## src/rtl/move_if.sv

```systemverilog
// Move request / result bundle between the coordinate selector side and move_executor.
// master: drives the request and the display read address; slave: the executor.
// Ports: go, x1/y1/x2/y2, rd_x/rd_y (request side); rd_piece, turn, busy, move_ok,
//        move_err, err_code, rearm_n (result side).
interface move_if #(
    parameter int CELL_W = 2
);
    logic              go;
    logic [3:0]        x1;
    logic [3:0]        y1;
    logic [3:0]        x2;
    logic [3:0]        y2;
    logic [3:0]        rd_x;
    logic [3:0]        rd_y;
    logic [CELL_W-1:0] rd_piece;
    logic              turn;
    logic              busy;
    logic              move_ok;
    logic              move_err;
    logic [2:0]        err_code;
    logic              rearm_n;

    modport master (
        output go, x1, y1, x2, y2, rd_x, rd_y,
        input  rd_piece, turn, busy, move_ok, move_err, err_code, rearm_n
    );

    modport slave (
        input  go, x1, y1, x2, y2, rd_x, rd_y,
        output rd_piece, turn, busy, move_ok, move_err, err_code, rearm_n
    );
endinterface

```

## src/rtl/move_executor.sv

```systemverilog
// Validates and commits a board move (x1,y1)->(x2,y2) on the rising edge of go.
// Latency: valid move -> move_ok 2 cycles after start, idle after 4; invalid -> move_err after 1, idle after 3.
// Backpressure: a go rise while busy is dropped, never queued; rearm_n pulses low after each result.
// Ports: clk, rst (async, active-low), bus (move_if.slave: request, result and display read port).
module move_executor #(
    parameter int GRID   = 8,
    parameter int CELL_W = 2
) (
    input  logic   clk,
    input  logic   rst,
    move_if.slave  bus
);
    localparam logic [2:0] S_IDLE   = 3'd0;
    localparam logic [2:0] S_CHECK  = 3'd1;
    localparam logic [2:0] S_COMMIT = 3'd2;
    localparam logic [2:0] S_REPORT = 3'd3;
    localparam logic [2:0] S_REARM  = 3'd4;

    localparam int         NCELL = GRID * GRID;
    localparam int         IW    = (NCELL > 1) ? $clog2(NCELL) : 1;
    localparam logic [4:0] GRID5 = 5'(GRID);

    logic [2:0]        state;
    logic              go_q;
    logic [3:0]        sx, sy, dx, dy;
    logic              turn;
    logic [2:0]        err_code;
    logic [CELL_W-1:0] board [NCELL];

    logic              start;
    logic              range_ok;
    logic [IW-1:0]     src_idx, dst_idx, rd_idx;
    logic [CELL_W-1:0] own;
    logic [2:0]        chk_err;
    logic              rd_ok;

    function automatic logic in_rng(input logic [3:0] c);
        return {1'b0, c} < GRID5;
    endfunction

    // Only meaningful once both coordinates passed in_rng.
    function automatic logic [IW-1:0] lin(input logic [3:0] x, input logic [3:0] y);
        return IW'(y) * IW'(GRID) + IW'(x);
    endfunction

    function automatic logic [CELL_W-1:0] init_cell(input int i);
        int r;
        r = i / GRID;
        if (r < 2)              return CELL_W'(1);
        else if (r >= GRID - 2) return CELL_W'(2);
        else                    return '0;
    endfunction

    assign start = bus.go & ~go_q;

    always_comb begin
        range_ok = in_rng(sx) && in_rng(sy) && in_rng(dx) && in_rng(dy);
        // Indices are forced to 0 until the range check passes so no access ever leaves the board.
        src_idx  = range_ok ? lin(sx, sy) : '0;
        dst_idx  = range_ok ? lin(dx, dy) : '0;
        own      = turn ? CELL_W'(2) : CELL_W'(1);
        chk_err  = 3'd0;
        if (!range_ok)                      chk_err = 3'd1;
        else if (sx == dx && sy == dy)      chk_err = 3'd2;
        else if (board[src_idx] != own)     chk_err = 3'd3;
        else if (board[dst_idx] == own)     chk_err = 3'd4;
    end

    always_comb begin
        rd_ok        = in_rng(bus.rd_x) && in_rng(bus.rd_y);
        rd_idx       = rd_ok ? lin(bus.rd_x, bus.rd_y) : '0;
        bus.rd_piece = rd_ok ? board[rd_idx] : '0;
    end

    always_ff @(posedge clk or negedge rst) begin
        if (!rst) begin
            state    <= S_IDLE;
            go_q     <= 1'b0;
            turn     <= 1'b0;
            err_code <= 3'd0;
            sx       <= 4'd0;
            sy       <= 4'd0;
            dx       <= 4'd0;
            dy       <= 4'd0;
        end else begin
            go_q <= bus.go;
            case (state)
                S_IDLE: begin
                    if (start) begin
                        sx    <= bus.x1;
                        sy    <= bus.y1;
                        dx    <= bus.x2;
                        dy    <= bus.y2;
                        state <= S_CHECK;
                    end
                end
                S_CHECK: begin
                    if (chk_err != 3'd0) begin
                        err_code <= chk_err;
                        state    <= S_REPORT;
                    end else begin
                        state    <= S_COMMIT;
                    end
                end
                S_COMMIT: begin
                    turn     <= ~turn;
                    err_code <= 3'd0;
                    state    <= S_REPORT;
                end
                S_REPORT: state <= S_REARM;
                S_REARM:  state <= S_IDLE;
                default:  state <= S_IDLE;
            endcase
        end
    end

    // Both halves of the move land on the same edge, so a reset can never split a piece.
    always_ff @(posedge clk or negedge rst) begin
        if (!rst) begin
            for (int i = 0; i < NCELL; i++) board[i] <= init_cell(i);
        end else if (state == S_COMMIT) begin
            board[dst_idx] <= board[src_idx];
            board[src_idx] <= '0;
        end
    end

    // err_code is 0 in REPORT exactly when the move went through COMMIT.
    assign bus.turn     = turn;
    assign bus.err_code = err_code;
    assign bus.busy     = (state != S_IDLE);
    assign bus.move_ok  = (state == S_REPORT) && (err_code == 3'd0);
    assign bus.move_err = (state == S_REPORT) && (err_code != 3'd0);
    assign bus.rearm_n  = (state != S_REARM);
endmodule

```

## src/flat_wrapper.sv

```systemverilog
// flat-port wrapper written by rule: the top's interface ports become plain ports
module move_executor_flat 
#(
    parameter int GRID   = 8,
    parameter int CELL_W = 2
)
  (clk, rst, bus_go, bus_x1, bus_y1, bus_x2, bus_y2, bus_rd_x, bus_rd_y, bus_rd_piece, bus_turn, bus_busy, bus_move_ok, bus_move_err, bus_err_code, bus_rearm_n);
  move_if #(.CELL_W(CELL_W)) bus_i ();
  input  logic clk;
  input  logic rst;
  input wire logic [$bits(bus_i.go)-1:0] bus_go;
  input wire logic [$bits(bus_i.x1)-1:0] bus_x1;
  input wire logic [$bits(bus_i.y1)-1:0] bus_y1;
  input wire logic [$bits(bus_i.x2)-1:0] bus_x2;
  input wire logic [$bits(bus_i.y2)-1:0] bus_y2;
  input wire logic [$bits(bus_i.rd_x)-1:0] bus_rd_x;
  input wire logic [$bits(bus_i.rd_y)-1:0] bus_rd_y;
  output wire logic [$bits(bus_i.rd_piece)-1:0] bus_rd_piece;
  output wire logic [$bits(bus_i.turn)-1:0] bus_turn;
  output wire logic [$bits(bus_i.busy)-1:0] bus_busy;
  output wire logic [$bits(bus_i.move_ok)-1:0] bus_move_ok;
  output wire logic [$bits(bus_i.move_err)-1:0] bus_move_err;
  output wire logic [$bits(bus_i.err_code)-1:0] bus_err_code;
  output wire logic [$bits(bus_i.rearm_n)-1:0] bus_rearm_n;
  assign bus_i.go = bus_go;
  assign bus_i.x1 = bus_x1;
  assign bus_i.y1 = bus_y1;
  assign bus_i.x2 = bus_x2;
  assign bus_i.y2 = bus_y2;
  assign bus_i.rd_x = bus_rd_x;
  assign bus_i.rd_y = bus_rd_y;
  assign bus_rd_piece = bus_i.rd_piece;
  assign bus_turn = bus_i.turn;
  assign bus_busy = bus_i.busy;
  assign bus_move_ok = bus_i.move_ok;
  assign bus_move_err = bus_i.move_err;
  assign bus_err_code = bus_i.err_code;
  assign bus_rearm_n = bus_i.rearm_n;
  move_executor #(.GRID(GRID), .CELL_W(CELL_W)) u_core (.clk(clk), .rst(rst), .bus(bus_i));
endmodule
```

## config.mk

```make
export PLATFORM = ihp-sg13g2
export DESIGN_NAME = move_executor_flat
export DESIGN_NICKNAME = d
export VERILOG_FILES = /design/src/rtl/move_if.sv /design/src/rtl/move_executor.sv /design/src/flat_wrapper.sv
export SDC_FILE = /design/constraint.sdc
export NUM_CORES = 1
export LEC_CHECK = 0
export BUFFER_PORTS_ARGS = -buffer_cell sg13g2_buf_2
export CAP_MARGIN = 20
export CORE_MARGIN = 17
export CORE_UTILIZATION = 25
export DETAILED_ROUTE_END_ITERATION = 8
export PLACE_DENSITY = 0.38
export SLEW_MARGIN = 15
export SYNTH_ARGS = -nofsm -noshare
export SYNTH_HDL_FRONTEND = slang
export SYNTH_SLANG_ARGS = --single-unit
```

## constraint.sdc

```tcl
create_clock -name clk -period 2.55 [get_ports clk]
set_clock_uncertainty 0.05 [all_clocks]
set_input_delay 0.1275 -clock clk [delete_from_list [all_inputs] [get_ports clk]]
set_output_delay 0.1275 -clock clk [all_outputs]
set_load 0.01 [all_outputs]
```

### After elaboration in Yosys (flattened, before gate mapping)

Cells that the tools add are included.

* flip-flop bits (word level): 152
* word-level logic and storage cells: 149
* output and inout bits: 10

* add/subtract/negate cells: 3
* bitwise logic cells: 8
* equal/unequal tests: 10
* reductions and logical operators: 17
* magnitude comparators: 11
* mux-type cells: 28

Operator list (number)
* $and A128 B128 Y128: 1
* $bwmux W128: 1
* $not A128 Y128: 1
* $bmux W2 S6: 3
* $demux W2 S6: 2
* $lt A4 B4 Y1 const B: 6
* $ge A7 B7 Y1 const B: 3
* $not A6 Y7: 3
* $mux W2: 10
* $add A6 B4 Y6: 3
* $mux W3: 6
* $mux W6: 3
* $lt A7 B1 Y1 const B: 2
* $pmux W3 S4: 1
* $logic_and A1 B1 Y1: 9
* $reduce_bool A3 Y1: 3
* $eq A4 B4 Y1: 2
* $eq A3 B2 Y1 const B: 2
* $logic_not A3 Y1: 2
* $pmux W3 S2: 1
* $ne A2 B1 Y1 const B: 2
* $reduce_and A2 Y1: 2
* $eq A3 B1 Y1 const B: 1
* $ne A3 B3 Y1 const B: 1
* other kinds (6): 7

### Depth between registers and ports, before layout

Gate-level depths: netlist of run 1.

* depth after elaboration: 17
* mapped depth: 14
* gate-level depth less buffers: 10

### Least setup slack after synthesis of run 1

Ideal clock, no wire load.

* kind: reg-to-reg
* start point: register u_core.sx[3]
* end point: register u_core.err_code[0], in the netlist u_core.bus.err_code[0]
* path slack: 0.668 ns
* period minus slack after synthesis: 1.882 ns
* stages on the path, launching flop included: 13
* arrival: 1.711 ns
* required time: 2.378 ns
* cells stage by stage: dfrbpq_1 buf_16 or4_1 buf_4 buf_8 buf_2 a221oi_1 a221oi_1 or4_1 nor3_1 nor4_2 nor4_2 mux2_1

* longest elaborated chain between the ends: 17

Ends and longest elaborated chain
* from (decl): line move_executor.sv:25 `logic [3:0] sx, sy, dx, dy;`
* from (signal assigned): line move_executor.sv:90 `sx <= bus.x1;`
* $lt A4 B4 Y1: line move_executor.sv:38 `return {1'b0, c} < GRID5;`
* $logic_and A1 B1 Y1 (3 in series): line move_executor.sv:57 `range_ok = in_rng(sx) && in_rng(sy) && in_rng(dx) && in_rng(dy);`
* $mux W6: line move_executor.sv:60 `dst_idx = range_ok ? lin(dx, dy) : '0;`
* $not A6 Y7 (implied by the code): line move_executor.sv:66 `else if (board[dst_idx] == own) chk_err = 3'd4;`
* $bmux W2 S6: line move_executor.sv:66
* $mux W2 (implied by the code) (2 in series): line move_executor.sv:66
* $eq A2 B2 Y1: line move_executor.sv:66
* $mux W3: line move_executor.sv:66
* $mux W3: line move_executor.sv:65 `else if (board[src_idx] != own) chk_err = 3'd3;`
* $mux W3: line move_executor.sv:64 `else if (sx == dx && sy == dy) chk_err = 3'd2;`
* $mux W3 *: line move_executor.sv:63 `if (!range_ok) chk_err = 3'd1;`
* $reduce_bool A3 Y1: line move_executor.sv:98 `if (chk_err != 3'd0) begin`
* $ne A2 B1 Y1 (no line)
* $reduce_and A2 Y1 (no line)
* to (signal assigned): line move_executor.sv:99 `err_code <= chk_err;`
* to (decl): line move_executor.sv:27 `logic [2:0] err_code;`

Mark *: on every way between the ends. The rest lies on a longest branch, timed or not. The select of a mux whose other input is x is not followed.
A chain may end at the register's enable or synchronous reset.

### Worst setup path after layout of run 1

* start point: register u_core.dy[3]
* end point: register u_core.err_code[0], in the netlist u_core.bus.err_code[0]

* longest elaborated chain between the ends: 15

Ends and longest elaborated chain
* from (decl): line move_executor.sv:25
* from (signal assigned): line move_executor.sv:93 `dy <= bus.y2;`
* $lt A4 B4 Y1: line move_executor.sv:38
* $logic_and A1 B1 Y1: line move_executor.sv:57
* $mux W6: line move_executor.sv:60
* $not A6 Y7 (implied by the code): line move_executor.sv:66
* $bmux W2 S6: line move_executor.sv:66
* $mux W2 (implied by the code) (2 in series): line move_executor.sv:66
* $eq A2 B2 Y1: line move_executor.sv:66
* $mux W3: line move_executor.sv:66
* $mux W3: line move_executor.sv:65
* $mux W3: line move_executor.sv:64
* $mux W3 *: line move_executor.sv:63
* $reduce_bool A3 Y1: line move_executor.sv:98
* $ne A2 B1 Y1 (no line)
* $reduce_and A2 Y1 (no line)

Marked as above.

==> out/results.md, run 1 <==
| Result | Value | Unit |
|:---|:---|:---|
| Run status | finished with violations | - |
| Violations in the final reports | max-fanout violations | - |
| Slowest cell on crit path | sg13g2_or4_1 | - |
| Arrival time worst endpoint | 2620 | ps |
| CTS tree | done | - |
| Startpoint of the worst-slack reg-to-reg timing path | u_core.dy[3] | - |
| Leakage component of the power | 3.67 | uW |
| Starting density of the core | 0.255 | - |
| Via-to-Cell Ratio | 7.62 | - |
| Startpoint class of the critical path | flip-flop | - |
| Post-synthesis cell type with the largest combined area | sg13g2_dfrbpq_1 | - |
| CP top delay family | simple AND/OR/NAND/NOR gates | - |
| Worst reg2reg endpoint | u_core.bus.err_code[0] | - |
| Data required, critical path | 2680 | ps |
| Sequential cell area fraction in the yosys report | 0.358 | - |
| Post-Layout Cell Count | 1680 | - |
| Area of the core | 81600 | sq um |
| Number of antenna violations at the first check in global routing | 0 | - |
| DRT Wirelength | 85300 | um |
| Post-synth top area share | 0.358 | - |
| Post-route cell area | 24700 | sq um |
| Number of flip-flops and latches in the synthesized netlist | 152 | - |
| Worst Setup End Kind | flip-flop | - |
| Class of the tightest hold or removal check | in -> reg | - |
| TritonCTS Sinks | 152 | - |
| Cell area after synthesis | 20800 | sq um |
| Top cells by instance count after synthesis | sg13g2_o21ai_1, sg13g2_dfrbpq_1, sg13g2_nor2_1 | - |
| Slew at the pin with the worst max-slew slack | 470 | ps |
| Final critical delay including setup and external delays | 2490 | ps |
| Worst Min Path Start | bus_go | - |
| Critical path buffer and inverter count | 3 | - |
| Number of optimization iterations in the first detailed-route pass | 5 | - |
| Setup repair after global routing missed its margin | yes | - |
| Total Die Area | 104000 | sq um |
| Slew Limit Fails | 0 | - |
| Power per unit of standard cell area | 472 | nW/um^2 |
| Drt initial violations | 1034 | - |
| Max Fclk | 402 | MHz |
| Most frequent cell after synthesis | sg13g2_o21ai_1 | - |
| First-pass GRT wire length | 117000 | um |
| Total global routing track utilization | 0.106 | - |
| Maximum level of the CTS H-tree | 5 | - |
| Number of input and output port buffers inserted | 36 | - |
| Diodes inserted | 0 | - |
| Final period utilization | 0.976 | - |
| Synth-to-layout area growth | 18.7 | % |
| Max Cap Violations | 0 | - |
| Depth of the worst hold-timing path | 2 | - |
| Worst IR Drop VDD | 8.60 | mV |
| Pins over their fanout limit | 1 | - |
| Critical setup path kind | reg -> reg | - |
| Clock root buffer | sg13g2_buf_16 | - |
| Nets | 1701 | - |
| Y dimension of the die | 323 | um |
| Max Root-Sink Buffers | 3 | - |
| Overflow left after global routing | 0 | - |
| Clock-pin slew on the worst setup and hold paths | 20 | ps |
| Antenna violation net count after detailed routing | 0 | - |
| Hold-critical path endpoint | u_core.go_q | - |
| Final routed DRC violation total | 0 | - |
| Biggest fanout along the worst timing path | 7 | - |
| Dominant synthesized flop cell | sg13g2_dfrbpq_1 | - |
| Worst reg2reg path depth | 12 | - |
| Fin. Hold Viols | 0 | - |
| Final Core Density | 0.303 | - |
| Slew margin rel. | 0.812 | - |
| Number of global-route vias before repair | 12541 | - |
| Latest clock arrival within the worst-skew pair | 300 | ps |
| Placed Area | 22000 | sq um |
| Reg2Reg Setup Slack | 60 | ps |
| DPL Wire Length | 67800 | um |
| CTS Buf Count | 49 | - |
| Mapped Nets | 1457 | - |
| Routed via count | 12795 | - |
| Largest cells by area after synthesis | sg13g2_dfrbpq_1, sg13g2_o21ai_1, sg13g2_mux4_1 | - |
| Routed WL per cell | 50.8 | um |
| Number of tap cells added at floorplan | 0 | - |
| Site row count | 75 | - |
| Synth Instances | 1430 | - |
| Synth cell types | 39 | - |
| Maximum number of pins on one net before global-route repair | 17 | - |
| Number of primary I/O pins | 37 | - |
| Layout cell share with drive strength beyond 1 | 0.108 | - |
| Longest individual stage delay on the worst path | 300 | ps |
| Mean area per synthesized cell | 14.6 | sq um |
| Cells traversed along the worst timing path | or4_1 -> buf_4 -> buf_1 -> buf_1 -> a21oi_2 -> o21ai_1 -> a221oi_1 -> and4_1 -> and3_1 -> nor4_2 -> nor4_2 -> mux2_1 | - |
| Final Setup Violations | 0 | - |
| Placed insts | 1593 | - |
| Total number of yosys warnings | 1 | - |
| Routability congestion estimate from global placement | 0.575 | - |
| Final worst hold slack | 252 | ps |
| Die X | 323 | um |
[cell families after synthesis]
group	share of synthesized area
and+or+nand+nor	0.239
AOI/OAI and AO/OA	0.208
buffers and inverters	0.0737
DFF	0.358
muxes	0.115
xor gates and xnor gates	0.00627
[layout by cell type (no fill, tap or decap), types with 9 or more instances in the layout]
cell type / count
sg13g2_buf_1: 202
sg13g2_o21ai_1: 188
sg13g2_dfrbpq_1: 150
sg13g2_nor2_1: 147
sg13g2_nand2_1: 133
sg13g2_buf_2: 80
sg13g2_nor3_1: 69
sg13g2_a22oi_1: 68
sg13g2_a21oi_1: 68
sg13g2_inv_1: 64
sg13g2_mux2_1: 59
sg13g2_nand2b_1: 56
sg13g2_a21o_1: 55
sg13g2_buf_16: 49
sg13g2_a221oi_1: 37
sg13g2_mux4_1: 35
sg13g2_nand3_1: 32
sg13g2_and2_1: 24
sg13g2_nor2b_1: 18
sg13g2_dlygate4sd3_1: 18
sg13g2_or2_1: 16
sg13g2_nor4_1: 14
sg13g2_buf_4: 11
sg13g2_nand3b_1: 9
[sequential cells by signal (all words and copies together), names as in the netlist]
signal and count:
u_core.state 3, u_core.go_q 1, u_core.sx 4, u_core.bus.err_code 3, u_core.bus.turn 1, u_core.sy 4
u_core.dy 4, u_core.board 128, u_core.dx 4
[power by group]
group	internal [uW]	total, uW	switching [uW]
clock network	2790	3890	1100
logic	1430	3890	2460
registers	3610	3900	288
total	7830	11700	3840
[cell type report]
| cell class | count | area [sq um] |
|---|---|---|
| Clock buffer | 49 | 2220 |
| Clock inverter | 8 | 43.5 |
| Fill cell | 5551 | 56900 |
| Inverter | 59 | 327 |
| Multi-Input combinational cell | 1094 | 11900 |
| Sequential cell | 152 | 7450 |
| Timing Repair Buffer | 318 | 2810 |
[how the worst max path moves through the flow]
stage / cells after the start / endpoint / slack, ps / from
2_1_floorplan: 12 / u_core.bus.err_code[0] / 670 / u_core.sx[3]
3_3_place_gp: 13 / u_core.board[67] / -50 / u_core.sx[1]
3_5_place_dp: 12 / u_core.bus.err_code[0] / -20 / u_core.sx[1]
5_1_grt: 13 / u_core.bus.err_code[0] / -80 / u_core.sx[3]
6_report: 12 / u_core.bus.err_code[0] / 60 / u_core.dy[3]
4_1_cts: 13 / u_core.board[46] / 10 / u_core.sx[1]
[layer usage]
| metal | vias to the layer above | track usage | routed length, um | part of all wire |
|---|---|---|---|---|
| Metal2 | 6321 | 0.246 | 39100 | 0.46 |
| Metal1 | 5775 | - | - | - |
| Metal5 | - | 0.000628 | 320 | 0.0038 |
| Metal4 | 34 | 0.00710 | 6320 | 0.074 |
| Metal3 | 665 | 0.178 | 39600 | 0.46 |
[metrics by stage]
stage | setup slack (ps) | power (uW) | setup TNS (ps)
global route | -76.9 | 12100 | -104
finish | 61.9 | 11700 | 0
detailed placement | -25.0 | 7640 | -59.4
CTS | 10.7 | 11600 | 0
global placement | -50.2 | 7670 | -154
floorplan | 668 | 6120 | 0
[repair_timing]
| action | 4_1_cts | 5_1_grt |
|---|---|---|
| cloned | 0 | 0 |
| setup endpoints to repair | 6 | 58 |
| pin swaps | 1 | 6 |
| resized for setup | 2 | 11 |
| setup buffers | 1 | 11 |
| hold endpoints to repair | 19 | 0 |
| hold buffers | 18 | 0 |
[worst reg2reg max path, stage by stage (launching register included)]
cell	delay, ps
sg13g2_dfrbpq_1	210
sg13g2_or4_1	300
sg13g2_buf_4	130
sg13g2_buf_1	170
sg13g2_buf_1	130
sg13g2_a21oi_2	140
sg13g2_o21ai_1	90
sg13g2_a221oi_1	300
sg13g2_and4_1	280
sg13g2_and3_1	180
sg13g2_nor4_2	70
sg13g2_nor4_2	140
sg13g2_mux2_1	190
No activity file was read; power rests on OpenSTA's default activity.
==> inputs of run 2 (changes only) <==
--- a/config.mk
+++ b/config.mk
@@ -5,12 +5,12 @@
 export SDC_FILE = /design/constraint.sdc
 export NUM_CORES = 1
 export LEC_CHECK = 0
-export BUFFER_PORTS_ARGS = -buffer_cell sg13g2_buf_2
+export BUFFER_PORTS_ARGS = -buffer_cell sg13g2_buf_1
 export CAP_MARGIN = 20
 export CORE_MARGIN = 17
-export CORE_UTILIZATION = 25
+export CORE_UTILIZATION = 60
 export DETAILED_ROUTE_END_ITERATION = 8
-export PLACE_DENSITY = 0.38
+export PLACE_DENSITY = 0.78
 export SLEW_MARGIN = 15
 export SYNTH_ARGS = -nofsm -noshare
 export SYNTH_HDL_FRONTEND = slang
==> run 2 against run 1 <==
The run still ends with max-fanout violations unresolved. Combinational power decreased by 13%. Sequential power about the same. First-iteration DRC count increased by 43%. Final area decreased by 5.4%. Clock-buffer cell count unchanged. Sequential share of layout area increased by 1.7 points. Critical path depth increased by 1. Cell count decreased by 2.8%. Register-to-register slack got worse by 50 ps. Via count increased by 2.6%. Global-route usage increased by 6.8 points. Hold slack got worse by 150 ps. Highest routed layer unchanged.
==> out/results.md, run 2 (synthesis results as in run 1) <==
| Result | Value | Unit |
|:---|:---|:---|
| Run status | finished with violations | - |
| Violations in the final reports | max-fanout violations | - |
| Starting density of the core | 0.618 | - |
| Reg area | 7450 | sq um |
| CTS tree | done | - |
| Area of the core | 33700 | sq um |
| First-pass GRT wire length | 93400 | um |
| Count of instances resized after the clock tree is built | 0 | - |
| Number of antenna violations at the first check in global routing | 0 | - |
| Max Cap Violations | 0 | - |
| Routed via count | 13130 | - |
| Synth-to-layout area growth | 12.3 | % |
| Total global routing track utilization | 0.174 | - |
| Reg2Reg Setup Slack | 10 | ps |
| Maximum number of pins on one net before global-route repair | 17 | - |
| Worst Setup End Kind | flip-flop | - |
| Most common cell after layout, fill and taps aside | sg13g2_buf_1 | - |
| Busiest layer in global routing | Metal2 | - |
| Worst IR Drop VDD | 22.0 | mV |
| Cells traversed along the worst timing path | or4_1 -> buf_1 -> buf_1 -> or4_1 -> a21o_1 -> a21oi_1 -> nor4_2 -> a21oi_1 -> buf_2 -> nand2_1 -> buf_1 -> nor3_1 -> a21o_1 | - |
| Most used cell along the critical path | sg13g2_buf_1 | - |
| Maximum level of the CTS H-tree | 5 | - |
| Routed WL per cell | 39.8 | um |
| Final Setup Violations | 0 | - |
| Critical setup path kind | reg -> reg | - |
| Total Die Area | 48500 | sq um |
| Antenna violation net count after detailed routing | 0 | - |
| Largest register FFs | 128 | - |
| Max Root-Sink Buffers | 3 | - |
| Final routed DRC violation total | 0 | - |
| Slew at the pin with the worst max-slew slack | 499 | ps |
| Y dimension of the die | 220 | um |
| Number of input and output port buffers inserted | 36 | - |
| Diodes inserted | 0 | - |
| Worst reg2reg path depth | 13 | - |
| Total negative slack | 0 | ps |
| DRT Wirelength | 65000 | um |
| DPL Wire Length | 49400 | um |
| Slew margin rel. | 0.801 | - |
| Die X | 220 | um |
| Startpoint class of the critical path | flip-flop | - |
| Via-to-Cell Ratio | 8.04 | - |
| Final critical delay including setup and external delays | 2540 | ps |
| Global Route Metal4 Usage | 0.0411 | - |
| Slew Limit Fails | 0 | - |
| Number of global-route vias before repair | 11974 | - |
| Pins over their fanout limit | 1 | - |
| Register bank with the most flops | u_core.board | - |
| Latest clock arrival within the worst-skew pair | 380 | ps |
| Number of optimization iterations in the first detailed-route pass | 5 | - |
| Multi-input gate area | 11800 | sq um |
| Number of primary I/O pins | 37 | - |
| Final period utilization | 0.994 | - |
| Routability congestion estimate from global placement | 0.684 | - |
| Metal2 usage in global routing | 0.392 | - |
| Overflow left after global routing | 0 | - |
| Commonest cells after routing, fill and taps aside | sg13g2_buf_1, sg13g2_o21ai_1, sg13g2_dfrbpq_1, sg13g2_nor2_1, sg13g2_nand2_1 | - |
| Layout cell share with drive strength beyond 1 | 0.0667 | - |
| Fin. Hold Viols | 0 | - |
| Class of the tightest hold or removal check | in -> async | - |
| Max Fclk | 394 | MHz |
| Clock root buffer | sg13g2_buf_8 | - |
| Metal3 routing resource usage after global routing | 0.272 | - |
| Drt initial violations | 1479 | - |
| Number of tap cells added at floorplan | 0 | - |
| Site row count | 48 | - |
| TritonCTS Sinks | 152 | - |
| Longest individual stage delay on the worst path | 330 | ps |
| Arrival time worst endpoint | 2740 | ps |
| Data required, critical path | 2760 | ps |
| Leakage component of the power | 0.780 | uW |
| Power per unit of standard cell area | 428 | nW/um^2 |
| Final Core Density | 0.694 | - |
| Startpoint of the worst-slack reg-to-reg timing path | u_core.sx[3] | - |
| Slowest cell on crit path | sg13g2_or4_1 | - |
| Worst reg2reg endpoint | u_core.board[67] | - |
| Biggest fanout along the worst timing path | 8 | - |
| CTS Buf Count | 49 | - |
| Clock-pin slew on the worst setup and hold paths | 30 | ps |
| Nets | 1654 | - |
| Count of filler cells inserted in the layout | 1616 | - |
[run 2: cell types whose count changed in the layout (fill, tap and decap cells not counted), sizes merged]
| cell | delta |
|---|---|
| dlygate4sd3 | -1 |
| buf | -46 |
[run 2: worst max-delay path: cells and delay by family (launching register included)]
family	cells	cell delay, ps
and+or+nand+nor	5	1040
buffers and inverters	4	560
AOI/OAI and AO/OA	4	520
DFF	1	240
[run 2: per-stage QoR]
stage / hold slack [ps] / total power [uW] / cells / instance area [sq um] / setup WS [ps]
detailed placement: 182 / 7030 / 1551 / 21500 / 53.1
global route: 102 / 10200 / 1633 / 23400 / -7.59
global placement: 179 / 7000 / 1551 / 21500 / 197
finish: 99.1 / 10000 / 1633 / 23400 / 15.0
floorplan: 110 / 6120 / 1430 / 20800 / 668
CTS: 68.7 / 9780 / 1625 / 23300 / 28.4
[run 2: layer usage]
metal,share of wire,routed length (um)
Metal5,0.026,1700
Metal4,0.16,10700
Metal3,0.43,27700
Metal2,0.38,25000
[run 2: how the worst max path moves through the flow]
stage / startpoint / endpoint / depth (start not counted)
2_1_floorplan: u_core.sx[3] / u_core.bus.err_code[0] / 12
5_1_grt: u_core.sx[3] / u_core.board[121] / 12
3_3_place_gp: u_core.dx[3] / u_core.board[57] / 11
4_1_cts: u_core.dx[3] / u_core.bus.err_code[0] / 12
3_5_place_dp: u_core.dx[3] / u_core.bus.err_code[0] / 12
6_report: u_core.sx[3] / u_core.board[67] / 13
[run 2: cell type report]
cell class                 count  area share
timing repair buffer         271      0.0950
sequential                   152       0.318
multi-input combinational   1094       0.506
clock inverter                 8     0.00186
clock buffer                  49      0.0643
inverter                      59      0.0139
[run 2: power by group]
group          internal [uW]  switching, uW  total [uW]
registers               3600            277        3880
clock network           1870            874        2740
logic                   1280           2110        3380
[run 2: timing repair]
| action | in CTS | in global routing |
|---|---|---|
| hold endpoints to repair | 18 | 0 |
| setup endpoints to repair | 0 | 27 |
| setup buffers | 0 | 8 |
| hold buffers | 17 | 0 |
